[src/rtl/tmf_mac_sequencer.sv]
// Time-multiplexed MAC sequencer for one FIR filter: owns the delay line, coefficient
// bank and accumulator, and feeds an external combinational adder one tap per cycle.
module tmf_mac_sequencer #(
  parameter int unsigned NTAPS = 4,
  parameter int unsigned WI    = 2,
  parameter int unsigned WF    = 6,
  parameter int unsigned WIA   = 2,
  parameter int unsigned WFA   = 6
) (
  input  logic                     CLK,
  input  logic                     RST_N,
  input  logic                     in_valid,
  input  logic [WI+WF-1:0]         in_sample,
  output logic                     in_ready,
  input  logic                     coef_we,
  input  logic [$clog2(NTAPS)-1:0] coef_addr,
  input  logic [WI+WF-1:0]         coef_data,
  output logic [WIA+WFA-1:0]       add_in1,
  output logic [WIA+WFA-1:0]       add_in2,
  input  logic [WIA+WFA-1:0]       add_sum,
  output logic                     out_valid,
  output logic [WIA+WFA-1:0]       out_data,
  output logic                     prod_sat
);

  localparam int unsigned W  = WI + WF;
  localparam int unsigned WA = WIA + WFA;
  localparam int unsigned AW = $clog2(NTAPS);
  localparam int unsigned WP = 2 * W;
  localparam int unsigned SH = 2 * WF - WFA;
  localparam int unsigned WE = WP + WA;

  typedef enum logic [1:0] {IDLE, MAC, DONE} stateT;

  stateT             stateQ, stateD;
  logic [W-1:0]      xQ [NTAPS];
  logic [W-1:0]      cQ [NTAPS];
  logic [WA-1:0]     accQ;
  logic [AW-1:0]     tapQ;

  logic              acceptC, coefWrC, macC, lastTapC, satC;
  logic [W-1:0]      xSel, cSel;
  logic [WP-1:0]     xExt, cExt;
  logic signed [WP-1:0] prodFull, prodShr;
  logic [WE-1:0]     prodExt;
  logic [WE-WA:0]    prodHi;
  logic [WA-1:0]     prodC;

  // Product of the current tap: full product, floor-truncate, saturate to accumulator format
  always_comb begin
    xSel     = xQ[tapQ];
    cSel     = cQ[tapQ];
    xExt     = {{W{xSel[W-1]}}, xSel};
    cExt     = {{W{cSel[W-1]}}, cSel};
    prodFull = xExt * cExt;
    prodShr  = prodFull >>> SH;
    prodExt  = {{WA{prodShr[WP-1]}}, prodShr};
    prodHi   = prodExt[WE-1:WA-1];
    satC     = 1'b0;
    prodC    = prodExt[WA-1:0];
    if (prodHi != '0 && prodHi != '1) begin
      satC  = 1'b1;
      prodC = prodExt[WE-1] ? {1'b1, {(WA-1){1'b0}}} : {1'b0, {(WA-1){1'b1}}};
    end
  end

  // Next-state and control decode
  always_comb begin
    stateD   = stateQ;
    acceptC  = 1'b0;
    coefWrC  = 1'b0;
    macC     = 1'b0;
    lastTapC = (tapQ == AW'(NTAPS - 1));
    add_in1  = '0;
    add_in2  = '0;
    case (stateQ)
      IDLE: begin
        coefWrC = coef_we && (32'(coef_addr) < NTAPS);
        if (in_valid) begin
          acceptC = 1'b1;
          stateD  = MAC;
        end
      end
      MAC: begin
        macC    = 1'b1;
        add_in1 = prodC;
        add_in2 = accQ;
        if (lastTapC) stateD = DONE;
      end
      DONE:    stateD = IDLE;
      default: stateD = IDLE;
    endcase
  end

  always_ff @(posedge CLK or negedge RST_N) begin
    if (!RST_N) stateQ <= IDLE;
    else        stateQ <= stateD;
  end

  // Datapath and registered outputs
  always_ff @(posedge CLK or negedge RST_N) begin
    if (!RST_N) begin
      for (int i = 0; i < int'(NTAPS); i++) begin
        xQ[i] <= '0;
        cQ[i] <= '0;
      end
      accQ      <= '0;
      tapQ      <= '0;
      in_ready  <= 1'b1;
      out_valid <= 1'b0;
      out_data  <= '0;
      prod_sat  <= 1'b0;
    end else begin
      if (coefWrC) cQ[coef_addr] <= coef_data;
      if (acceptC) begin
        for (int i = int'(NTAPS) - 1; i > 0; i--) xQ[i] <= xQ[i-1];
        xQ[0]    <= in_sample;
        accQ     <= '0;
        tapQ     <= '0;
        prod_sat <= 1'b0;
      end else if (macC) begin
        accQ <= add_sum;
        if (!lastTapC) tapQ <= tapQ + AW'(1);
        if (satC) prod_sat <= 1'b1;
      end
      in_ready  <= (stateD == IDLE);
      out_valid <= (stateQ == DONE);
      if (stateQ == DONE) out_data <= accQ;
    end
  end

endmodule

[config.mk]
export PLATFORM = asap7
export DESIGN_NAME = tmf_mac_sequencer
export DESIGN_NICKNAME = d
export VERILOG_FILES = /design/src/rtl/tmf_mac_sequencer.sv
export SDC_FILE = /design/constraint.sdc
export NUM_CORES = 1
export LEC_CHECK = 0
export BUFFER_PORTS_ARGS = -buffer_cell BUFx2_ASAP7_75t_R
export CAP_MARGIN = 0
export CORE_MARGIN = 3
export CORE_UTILIZATION = 40
export CORNER = BC
export DETAILED_ROUTE_END_ITERATION = 10
export PLACE_DENSITY = 0.58
export SYNTH_ARGS = -nofsm -noshare
export SYNTH_HDL_FRONTEND = slang
export SYNTH_SLANG_ARGS = --single-unit
[constraint.sdc]
# times in ps, capacitances in fF
create_clock -name CLK -period 660 [get_ports CLK]
set_input_delay 66 -clock CLK [delete_from_list [all_inputs] [get_ports CLK]]
set_output_delay 66 -clock CLK [all_outputs]
set_load 2 [all_outputs]
# Word-level counts from Yosys, hierarchy flattened
# Cells that the tools add are included.
totals:
  wordCells: 65
  out_inout_bits: 27
  ff_bits: 87
classes:
  bitwise: 2
  n_mux: 29
  n_lt_le_gt_ge: 3
  reduce_logical: 9
  n_addsub: 1
  n_eq_ne: 5
  n_mul: 1
ops:
  columns: ["cell", "n"]
  rows:
  - ["$mux W8", 11]
  - ["$bmux W8 S2", 2]
  - ["$bwmux W32", 1]
  - ["$ne A17 B17 Y1 const B", 1]
  - ["$reduce_bool A17 Y1", 1]
  - ["$demux W8 S2", 1]
  - ["$mul A8 B8 Y16", 1]
  - ["$mux W2", 5]
  - ["$mux W1", 8]
  - ["$ge A3 B3 Y1 const B", 2]
  - ["$not A2 Y3", 2]
  - ["$eq A2 B2 Y1 const B", 2]
  - ["$logic_not A2 Y1", 2]
  - ["$pmux W2 S2", 1]
  - ["$reduce_and A2 Y1", 2]
  - ["$reduce_bool A2 Y1", 2]
  - ["$lt A3 B1 Y1 const B", 1]
  - ["$add A2 B1 Y2 const B", 1]
  - ["$eq A2 B1 Y1 const B", 1]
  - ["$logic_and A1 B1 Y1", 2]
  - ["$ne A2 B2 Y1 const B", 1]

# Logic depth before layout (Yosys ltp)
# Gate-level depths: netlist of the first run.
logic_depth:
  depth_word: 11
  depth_mapped: 27
  mapped_depth_nobuf: 24

# Worst setup path after synthesis of the first run
# Ideal clock, no wire load.
synth_timing:
  path_type: "reg2out"
  start: "reg tapQ[0]"
  end: "out add_in1[2]"
  arrival_ps: 644.6
  slack_ps: -50.6
  stages_incl_launch_ff: 27
  n_path_buf: 4
  path_cell_list: "DFFASRHQNx1 BUFx6f BUFx4f BUFx2 NAND2x1 OA211x2 AO21x1 BUFx2 AND2x2 FAx1 XOR2x2 FAx1 INVx1 FAx1 INVx1 FAx1 MAJx2 MAJx2 MAJx2 MAJx2 MAJx2 MAJx2 XOR2x2 XNOR2x1 XOR2x2 AND3x1 AO21x2"
synth_between:
  elab_chain_cells: 9
  elab_cells_between_ends: 14
  classes_between: "1 x mul; 1 x eq/ne; 9 x mux; 1 x bitwise; 2 x reduce/logical"
synth_rtl:
  columns: ["element", "line_no", "rtl"]
  rows:
  - ["start: declaration", "39", "logic [AW-1:0] tapQ;"]
  - ["start signal: assignment", "123", "if (!lastTapC) tapQ <= tapQ + AW'(1);"]
  - ["$not A2 Y3 (not written as such) (*)", "51, 52", null]
  - ["$bmux W8 S2, on equally long branches", "51, 52", null]
  - ["$mux W8, on equally long branches (2 in series)", "51, 52", null]
  - ["$mul A8 B8 Y16 (*)", "55", "prodFull = xExt * cExt;"]
  - ["$ne A17 B17 Y1 / $reduce_bool A17 Y1 (equally long branches)", "61", "if (prodHi != '0 && prodHi != '1) begin"]
  - ["$logic_and A1 B1 Y1", "61", null]
  - ["$mux W8 (*)", "61", null]
  - ["$mux W8 (*)", "76", "case (stateQ)"]
  - ["end: declaration", "18", "output logic [WIA+WFA-1:0] add_in1,"]
# Every way passes the cells marked *; elsewhere a longest branch is shown, timed or not. The select of a mux whose other input is x is not followed.

# Worst setup path in the final report of the first run
# Ends and elaborated chain as after synthesis.

==> results.sh, run 1 <==
export IMPL_hold_depth=2
export IMPL_synth_cell_types=42
export IMPL_clk_pin_slew_ps=23
export IMPL_syn_instance_count=748
export IMPL_nNetsFinal=1036
export IMPL_skew_ps=4.196
export IMPL_synth_comb_area_leader="compound AO/OA/AOI/OAI gates"
export IMPL_ys_warn_count=1
export IMPL_rsz0062_at_grt="true"
export IMPL_synth_xor_area_share_pct=7.011
export IMPL_area_growth_pct=20.27
export IMPL_first_iter_violations=181
export IMPL_drive_gt1_share_pct=41.18
export IMPL_period_needed_ps=716.3
export IMPL_crit_cells=27
export IMPL_synth_top_cells_by_area="DFFASRHQNx1 32%, FAx1 8.3%, AND2x2 6.8%"
export IMPL_most_common_layout_cells="91 x INVx1, 91 x BUFx3, 87 x DFFASRHQNx1, 87 x TIEHIx1, 73 x AND2x2"
export IMPL_dp_hpwl_mm=1.629
export IMPL_finalNonFillerCells=1085
export IMPL_synth_compound_area_share_pct=21.70
export IMPL_worst_pin_slew_ps=219.1
export IMPL_grt_use_total_pct=5.153
export IMPL_synth_simple_area_share_pct=21.01
export IMPL_dpl_worst_slack_ps=-14.93
export IMPL_num_vias=6790
export IMPL_hold_path_class="in -> reg"
export IMPL_cpPeakStageDelay_ps=54
export IMPL_synth_ff_type="DFFASRHQNx1"
export IMPL_hold_violations=0
export IMPL_yosysTopAreaCellShare_pct=32.04
export IMPL_slew_headroom_pct=31.52
export IMPL_cp_num_buf_inv=10
export IMPL_core_region_area_um2=250.3
export IMPL_insertion_delay_ps=50
export IMPL_ys_seq_elements=87
export IMPL_grt_pass1_wl_mm=3.277
export IMPL_wire_per_inst_um=1.868
export IMPL_outcome="complete, but fails checks"
export IMPL_cp_start_kind="flop"
export IMPL_crit_path_start="tapQ[0]$_DFFE_PN0P_"
export IMPL_tns_ps=-407.9
export IMPL_setup_viol=8
export IMPL_finalMaxSlewViolations=0
export IMPL_r2r_cells=26
export IMPL_setup_slack_ps=-56.26
export IMPL_crit_path_end_kind="output pin"
export IMPL_dieArea_um2=485.8
export IMPL_crit_end="add_in1[2]"
export IMPL_timing_fmax_mhz=1396
export IMPL_initial_utilization_pct=41.12
export IMPL_ios=57
export IMPL_drc_errors=0
export IMPL_root_buffer="BUFx4"
export IMPL_reg2reg_slack_ps=60
export IMPL_r2r_end="prod_sat$_DFFE_PN0P_"
export IMPL_crit_fanout=9
export IMPL_critPathTopFamily="adder cells"
export IMPL_final_area_um2=123.8
export IMPL_die_w_um=22.04
export IMPL_cts_num_sinks=87
export IMPL_cp_slowest_cell="DFFASRHQNx1"
export IMPL_cts_buffer_depth=2
export IMPL_cts_hold_buf=0
export IMPL_async_reset_ff_share_pct=100.0
export IMPL_vias_per_cell=6.258
export IMPL_syn_area_um2=102.9
export IMPL_dpl_instance_area_um2=118.2
export IMPL_violations="negative setup slack"
export IMPL_cts_htree_levels=3
export IMPL_path_class="reg -> out"
export IMPL_antenna_cells=0
export IMPL_die_h_um=22.04
export IMPL_fin_crit_sh_pct=108.5
export IMPL_globalplace_congestion=0.5508
export IMPL_port_buffer_count=56
export IMPL_synth_top_area_cell="DFFASRHQNx1"
export IMPL_num_rows=58
export IMPL_cts_buffers_inserted=9
export IMPL_ant_nets=0
export IMPL_fillers=1359
export IMPL_drt_wl_total_mm=2.027
export IMPL_grt_max_degree=57
export IMPL_synthAdderAreaFrac_pct=10.75
export IMPL_timing_rr_start="tapQ[0]$_DFFE_PN0P_"
export IMPL_syn_avg_cell_area_um2=0.1376
export IMPL_maxCapViolCount=0
export IMPL_tritoncts="built"
export IMPL_grt_pass1_vias=6364
export IMPL_yosysSeqAreaShare_pct=32.04
export IMPL_cp_arrival_ps=650
export IMPL_cpMostUsedCell="MAJx2"
export IMPL_dr_pass1_iters=3
export IMPL_dp_cells=1046
export IMPL_gr_total_overflow=0
export IMPL_required_ps=594
[cell type report]
class / count / area [um^2] / area share (%)
sequential: 87 / 32.98 / 26.64
clock buffer: 9 / 0.9185 / 0.7420
inverter: 93 / 4.155 / 3.356
timing repair buffer: 158 / 14.43 / 11.66
tie: 87 / 3.805 / 3.074
clock inverter: 7 / 1.064 / 0.8597
tap: 116 / 3.383 / 2.732
multi-input combinational: 528 / 63.06 / 50.94
[cell families after synthesis]
family | after synthesis
flops | 87
fa+ha+maj | 61
buf+inv | 132
xor+xnor | 44
simple gates | 242
other cells | 1
compound gates | 181
[worst min path at each step]
stage                      startpoint            endpoint
floorplan           xQ[0]$_DFFE_PN0P_   xQ[0]$_DFFE_PN0P_
global placement    xQ[2]$_DFFE_PN0P_   xQ[2]$_DFFE_PN0P_
detailed placement  xQ[2]$_DFFE_PN0P_   xQ[2]$_DFFE_PN0P_
CTS                      in_sample[5]  xQ[29]$_DFFE_PN0P_
global route             in_sample[5]  xQ[29]$_DFFE_PN0P_
finish                   in_sample[6]  xQ[30]$_DFFE_PN0P_
[per-layer routing]
metal / wire, um / vias to the layer above / track usage, %
M1: - / 2661 / -
M2: 841 / 3838 / 11.95
M3: 991 / 233 / 10.20
M4: 130 / 56 / 1.586
M5: 63 / 2 / 1.296
M6: 0 / 0 / 0
M7: 0 / - / 0
[sequential cells by signal, indices dropped and copies added, names as in the netlist]
| signal | flops |
|---|---|
| out_valid | 1 |
| prod_sat | 1 |
| out_data | 8 |
| xQ | 32 |
| accQ | 8 |
| stateQ | 2 |
| tapQ | 2 |
| in_ready | 1 |
| cQ | 32 |
[metrics by stage]
stage	util, %	hold WS [ps]
finish	49.46	25.82
global placement	47.23	40.61
CTS	49.05	23.15
detailed placement	47.23	41.20
global route	49.46	21.69
floorplan	-	39.38
[Yosys cell counts, drive strengths merged (17+ instances only)]
cell type  count
AO211         19
MAJ           19
AND2          84
INV           93
FA            42
XNOR2         27
BUF           39
AO21          57
AND3          20
NAND2         49
NOR2          70
OA21          28
XOR2          17
AOI21         22
DFFASRHQN     87
[timing repair]
action                     4_1_cts  5_1_grt
gates resized for setup         27        9
setup buffers                   16        6
pin swaps                       24       21
gates cloned                     1        0
setup endpoints to repair        8        8
Power of run 1 is left out: the tool's default activity adds up to more than one toggle a clock period on the data nets, which glitch-free logic cannot reach.
==> inputs of run 2 (changes only) <==
--- a/config.mk
+++ b/config.mk
@@ -7,7 +7,7 @@
 export LEC_CHECK = 0
 export BUFFER_PORTS_ARGS = -buffer_cell BUFx2_ASAP7_75t_R
 export CAP_MARGIN = 0
-export CORE_MARGIN = 3
+export CORE_MARGIN = 2.5
 export CORE_UTILIZATION = 40
 export CORNER = BC
 export DETAILED_ROUTE_END_ITERATION = 10
==> results.sh, run 2 (synthesis gave the netlist of run 1 again) <==
export IMPL_slew_headroom_pct=38.65
export IMPL_timing_rr_start="tapQ[0]$_DFFE_PN0P_"
export IMPL_worstHoldStart="in_sample[2]"
export IMPL_outcome="complete, but fails checks"
export IMPL_grt_pass1_vias=6259
export IMPL_core_region_area_um2=250.3
export IMPL_dr_pass1_iters=4
export IMPL_num_vias=6811
export IMPL_period_needed_ps=725.3
export IMPL_violations="negative setup slack"
export IMPL_cp_arrival_ps=659
export IMPL_clk_pin_slew_ps=22
export IMPL_cp_start_kind="flop"
export IMPL_num_rows=58
export IMPL_most_common_layout_cells="91 x INVx1, 88 x BUFx3, 87 x DFFASRHQNx1, 87 x TIEHIx1, 77 x AND2x2"
export IMPL_globalplace_congestion=0.5613
export IMPL_crit_path_start="tapQ[0]$_DFFE_PN0P_"
export IMPL_die_h_um=21.04
export IMPL_maxCapViolCount=0
export IMPL_worst_pin_slew_ps=196.3
export IMPL_hold_path_class="in -> reg"
export IMPL_cts_htree_levels=3
export IMPL_dieArea_um2=442.7
export IMPL_cts_num_sinks=87
export IMPL_grt_max_degree=57
export IMPL_root_buffer="BUFx4"
export IMPL_rsz0062_at_grt="true"
export IMPL_crit_path_end_kind="output pin"
export IMPL_required_ps=594
export IMPL_finalMaxSlewViolations=0
export IMPL_crit_fanout=8
export IMPL_nNetsFinal=1030
export IMPL_drive_gt1_share_pct=41.02
export IMPL_die_w_um=21.04
export IMPL_ant_nets=0
export IMPL_setup_viol=8
export IMPL_dp_hpwl_mm=1.604
export IMPL_initial_utilization_pct=41.12
export IMPL_drc_errors=0
export IMPL_antenna_cells=0
export IMPL_tns_ps=-479.4
export IMPL_timing_fmax_mhz=1379
export IMPL_hold_violations=0
export IMPL_cts_buffers_inserted=9
export IMPL_insertion_delay_ps=49
export IMPL_dpl_worst_slack_ps=-19.10
export IMPL_gr_total_overflow=0
export IMPL_top_regs="cQ: 32 flops, xQ: 32 flops"
export IMPL_fin_crit_sh_pct=109.9
export IMPL_skew_ps=3.535
export IMPL_fin_hold_ws_ps=25.69
export IMPL_wire_per_inst_um=1.849
export IMPL_path_class="reg -> out"
export IMPL_drt_m2_wl_um=837
export IMPL_grt_use_total_pct=5.533
export IMPL_port_buffer_count=56
export IMPL_vias_per_cell=6.312
export IMPL_cts_hold_buf=0
export IMPL_m4_length_um=96
export IMPL_cts_buffer_depth=2
export IMPL_m3_wirelength_um=991
export IMPL_final_common_cell="INVx1"
export IMPL_setup_slack_ps=-65.32
export IMPL_ios=57
export IMPL_grt_pass1_wl_mm=3.195
export IMPL_drt_wl_total_mm=1.995
export IMPL_first_iter_violations=226
export IMPL_area_growth_pct=19.28
export IMPL_tritoncts="built"
==> run 2: cell types whose count changed in the layout (fill, tap and decap cells not counted), sizes merged <==
cell	change
BUF	-3
CKINVDC	-1
INV	-2
==> run 2: worst paths after layout <==
path                                        end  slack, ps  cells after the start
min in group asynchronous  prod_sat$_DFFE_PN0P_         26                      1
setup / recovery                     add_in1[1]        -65                     26
hold / removal               xQ[26]$_DFFE_PN0P_         26                      2
max in group asynchronous     cQ[5]$_DFFE_PN0P_        507                      2
hold reg to reg               xQ[0]$_DFFE_PN0P_         41                      1
setup reg to reg           prod_sat$_DFFE_PN0P_         52                     25
==> run 2: layout make-up <==
type	instances	area [um^2]
Multi-Input combinational cell	528	62.91
Sequential cell	87	32.98
Clock inverter	4	0.6124
Tap cell	116	3.383
Fill cell	1348	127.5
Clock buffer	12	1.502
Timing Repair Buffer	152	13.46
Inverter	93	4.126
Tie cell	87	3.805
==> run 2: metal layers <==
| layer | vias to the layer above | global-route usage, % | share of wire (%) |
|---|---|---|---|
| M1 | 2655 | - | - |
| M2 | 3897 | 12.91 | 42 |
| M3 | 205 | 11.01 | 50 |
| M4 | 54 | 1.345 | 4.8 |
| M5 | 0 | 1.633 | 3.5 |
| M6 | 0 | 0 | 0 |
| M7 | - | 0 | 0 |
==> run 2: worst max-delay path: stages, from the launching register on <==
cell	delay, ps
DFFASRHQNx1	52
BUFx6f	20
BUFx6f	16
NAND2x1	6
OA211x2	25
AO21x2	24
BUFx3	21
AND2x2	18
MAJx2	21
FAx1	40
XNOR2x2	32
XNOR2x1	17
XOR2x1	21
AOI21x1	14
FAx1	21
MAJx2	27
MAJx2	21
MAJx2	20
MAJx2	21
MAJx2	21
MAJx2	21
XOR2x2	26
XNOR2x1	19
XOR2x2	32
BUFx6f	14
OA21x2	15
BUFx3	13
==> run 2: timing repair <==
item	CTS	global route
pin swaps	5	19
gates resized for setup	14	10
gates cloned	0	1
setup endpoints to repair	8	8
setup buffers	4	11
==> run 2: stage by stage <==
| stage | cells | cell area (um^2) | utilization (%) |
|---|---|---|---|
| after global routing | 1079 | 122.8 | 49.05 |
| after global placement | 1047 | 118.4 | 47.29 |
| after floorplan | 834 | 107.2 | - |
| final | 1079 | 122.8 | 49.05 |
| after CTS | 1067 | 121.2 | 48.43 |
| after detailed placement | 1047 | 118.4 | 47.29 |
Power of run 2 is left out for the same reason.
==> inputs of run 3 (changes only) <==
--- a/config.mk
+++ b/config.mk
@@ -7,7 +7,6 @@
 export LEC_CHECK = 0
 export BUFFER_PORTS_ARGS = -buffer_cell BUFx2_ASAP7_75t_R
 export CAP_MARGIN = 0
-export CORE_MARGIN = 2.5
 export CORE_UTILIZATION = 40
 export CORNER = BC
 export DETAILED_ROUTE_END_ITERATION = 10
==> results.sh, run 3 (synthesis gave the netlist of run 1 again) <==
export IMPL_grt_pass1_vias=6443
export IMPL_period_needed_ps=718.9
export IMPL_finalMaxSlewViolations=0
export IMPL_rsz0062_at_grt="true"
export IMPL_hold_depth=2
export IMPL_skew_ps=4.696
export IMPL_dp_cells=1057
export IMPL_tritoncts="built"
export IMPL_port_buffer_count=56
export IMPL_dr_pass1_iters=4
export IMPL_required_ps=594
export IMPL_insertion_delay_ps=52
export IMPL_drive_gt1_share_pct=41.76
export IMPL_path_class="reg -> out"
export IMPL_globalplace_congestion=0.5627
export IMPL_cpPeakStageDelay_ps=52
export IMPL_cts_buffers_inserted=9
export IMPL_first_iter_violations=174
export IMPL_core_region_area_um2=254.6
export IMPL_num_vias=6896
export IMPL_crit_path_end_kind="output pin"
export IMPL_ios=57
export IMPL_drc_errors=0
export IMPL_dieArea_um2=325.5
export IMPL_reg2reg_slack_ps=58
export IMPL_cts_htree_levels=3
export IMPL_cp_start_kind="flop"
export IMPL_fillers=1379
export IMPL_wire_per_inst_um=1.746
export IMPL_final_common_cell="BUFx3"
export IMPL_violations="negative setup slack"
export IMPL_vias_per_cell=6.298
export IMPL_num_rows=59
export IMPL_antenna_cells=0
export IMPL_setup_slack_ps=-58.89
export IMPL_gr_total_overflow=0
export IMPL_cpMostUsedCell="MAJx2"
export IMPL_most_common_layout_cells="100 x BUFx3, 91 x INVx1, 87 x DFFASRHQNx1, 87 x TIEHIx1, 74 x AND2x2"
export IMPL_cts_num_sinks=87
export IMPL_die_w_um=18.04
export IMPL_cp_arrival_ps=653
export IMPL_grt_use_total_pct=7.390
export IMPL_timing_fmax_mhz=1391
export IMPL_top_regs="cQ: 32 flops, xQ: 32 flops"
export IMPL_outcome="complete, but fails checks"
export IMPL_worst_pin_slew_ps=204.1
export IMPL_nNetsFinal=1044
export IMPL_hold_path_class="in -> reg"
export IMPL_r2r_end="prod_sat$_DFFE_PN0P_"
export IMPL_timing_rr_start="tapQ[0]$_DFFE_PN0P_"
export IMPL_initial_utilization_pct=40.43
export IMPL_holdPathEnd="xQ[29]$_DFFE_PN0P_"
export IMPL_r2r_cells=26
export IMPL_cts_buffer_depth=2
export IMPL_maxCapViolCount=0
export IMPL_worstHoldStart="in_sample[5]"
export IMPL_grt_max_degree=53
export IMPL_setup_viol=8
export IMPL_hold_violations=0
export IMPL_area_growth_pct=21.52
export IMPL_drt_wl_total_mm=1.912
export IMPL_dpl_worst_slack_ps=-17.71
export IMPL_die_h_um=18.04
export IMPL_slew_headroom_pct=36.21
export IMPL_fin_crit_sh_pct=108.9
export IMPL_finalNonFillerCells=1095
export IMPL_root_buffer="BUFx4"
export IMPL_cp_slowest_cell="DFFASRHQNx1"
export IMPL_crit_fanout=6
export IMPL_dp_hpwl_mm=1.485
export IMPL_ant_nets=0
export IMPL_grt_pass1_wl_mm=3.150
export IMPL_clk_pin_slew_ps=26
-- run 3: cell count changes in the layout (fill, tap and decap cells not counted) --
cell          change
INVx2             -1
INVx3             +3
AND2x2            -3
BUFx3            +12
AND3x1            +1
BUFx8             -2
BUFx12            -1
BUFx12f           +3
CKINVDCx6p67      +3
INVx5             -2
BUFx2             -1
AND3x4            -1
AND2x4            +3
-- run 3: worst max-delay path by stage --
stage / from / end / slack (ps) / cells past startpoint
final: tapQ[0]$_DFFE_PN0P_ / add_in1[1] / -59 / 27
after global routing: tapQ[0]$_DFFE_PN0P_ / add_in1[1] / -86 / 27
after CTS: tapQ[0]$_DFFE_PN0P_ / add_in1[1] / -66 / 27
after detailed placement: tapQ[0]$_DFFE_PN0P_ / add_in1[1] / -18 / 25
after global placement: tapQ[0]$_DFFE_PN0P_ / add_in1[0] / -18 / 25
after floorplan: tapQ[0]$_DFFE_PN0P_ / add_in1[2] / -23 / 26
-- run 3: layout make-up --
type                            instances  area, um^2  area share (%)
Multi-Input combinational cell        528       62.97           50.34
Inverter                               93       4.141           3.310
Tap cell                              118       3.441           2.751
Clock buffer                            9      0.9185          0.7344
Tie cell                               87       3.805           3.042
Sequential cell                        87       32.98           26.37
Timing Repair Buffer                  166       15.22           12.17
Clock inverter                          7       1.604           1.282
-- run 3: stage by stage --
stage / setup TNS [ps] / util, % / hold slack (ps) / cell area (um^2)
after floorplan: -133.8 / - / 39.38 / 107.2
after global placement: -121.4 / 46.79 / 40.53 / 119.1
after detailed placement: -120.5 / 46.79 / 40.81 / 119.1
after CTS: -481.4 / 48.94 / 22.67 / 124.6
after global routing: -640.8 / 49.12 / 21.60 / 125.1
final: -428.7 / 49.12 / 22.89 / 125.1
-- run 3: what timing repair did --
item / in CTS / in global routing
hold buffers: 0 / 0
gates resized for setup: 26 / 8
gates cloned: 1 / 0
pin swaps: 7 / 6
setup buffers: 17 / 4
hold endpoints to repair: 0 / 0
endpoints found under the setup margin: 8 / 8
-- run 3: layer usage --
metal / wire [um] / track usage, % / vias up
M1: - / - / 2685
M2: 819 / 18.12 / 3942
M6: 0 / 0 / 0
M4: 89 / 1.481 / 47
M7: 0 / 0 / -
M3: 960 / 14.84 / 222
M5: 42 / 1.706 / 0
-- run 3: critical path: cells and delay by family (launching register included) --
kind                     cells  cell delay, ps
adder cells (fa/ha/maj)     10             242
AND/OR/NAND/NOR              2              20
buffers and inverters        7             107
XOR/XNOR                     4              86
AO/OA/AOI/OAI                4              90
flip-flops                   1              51
Power of run 3 is left out for the same reason.
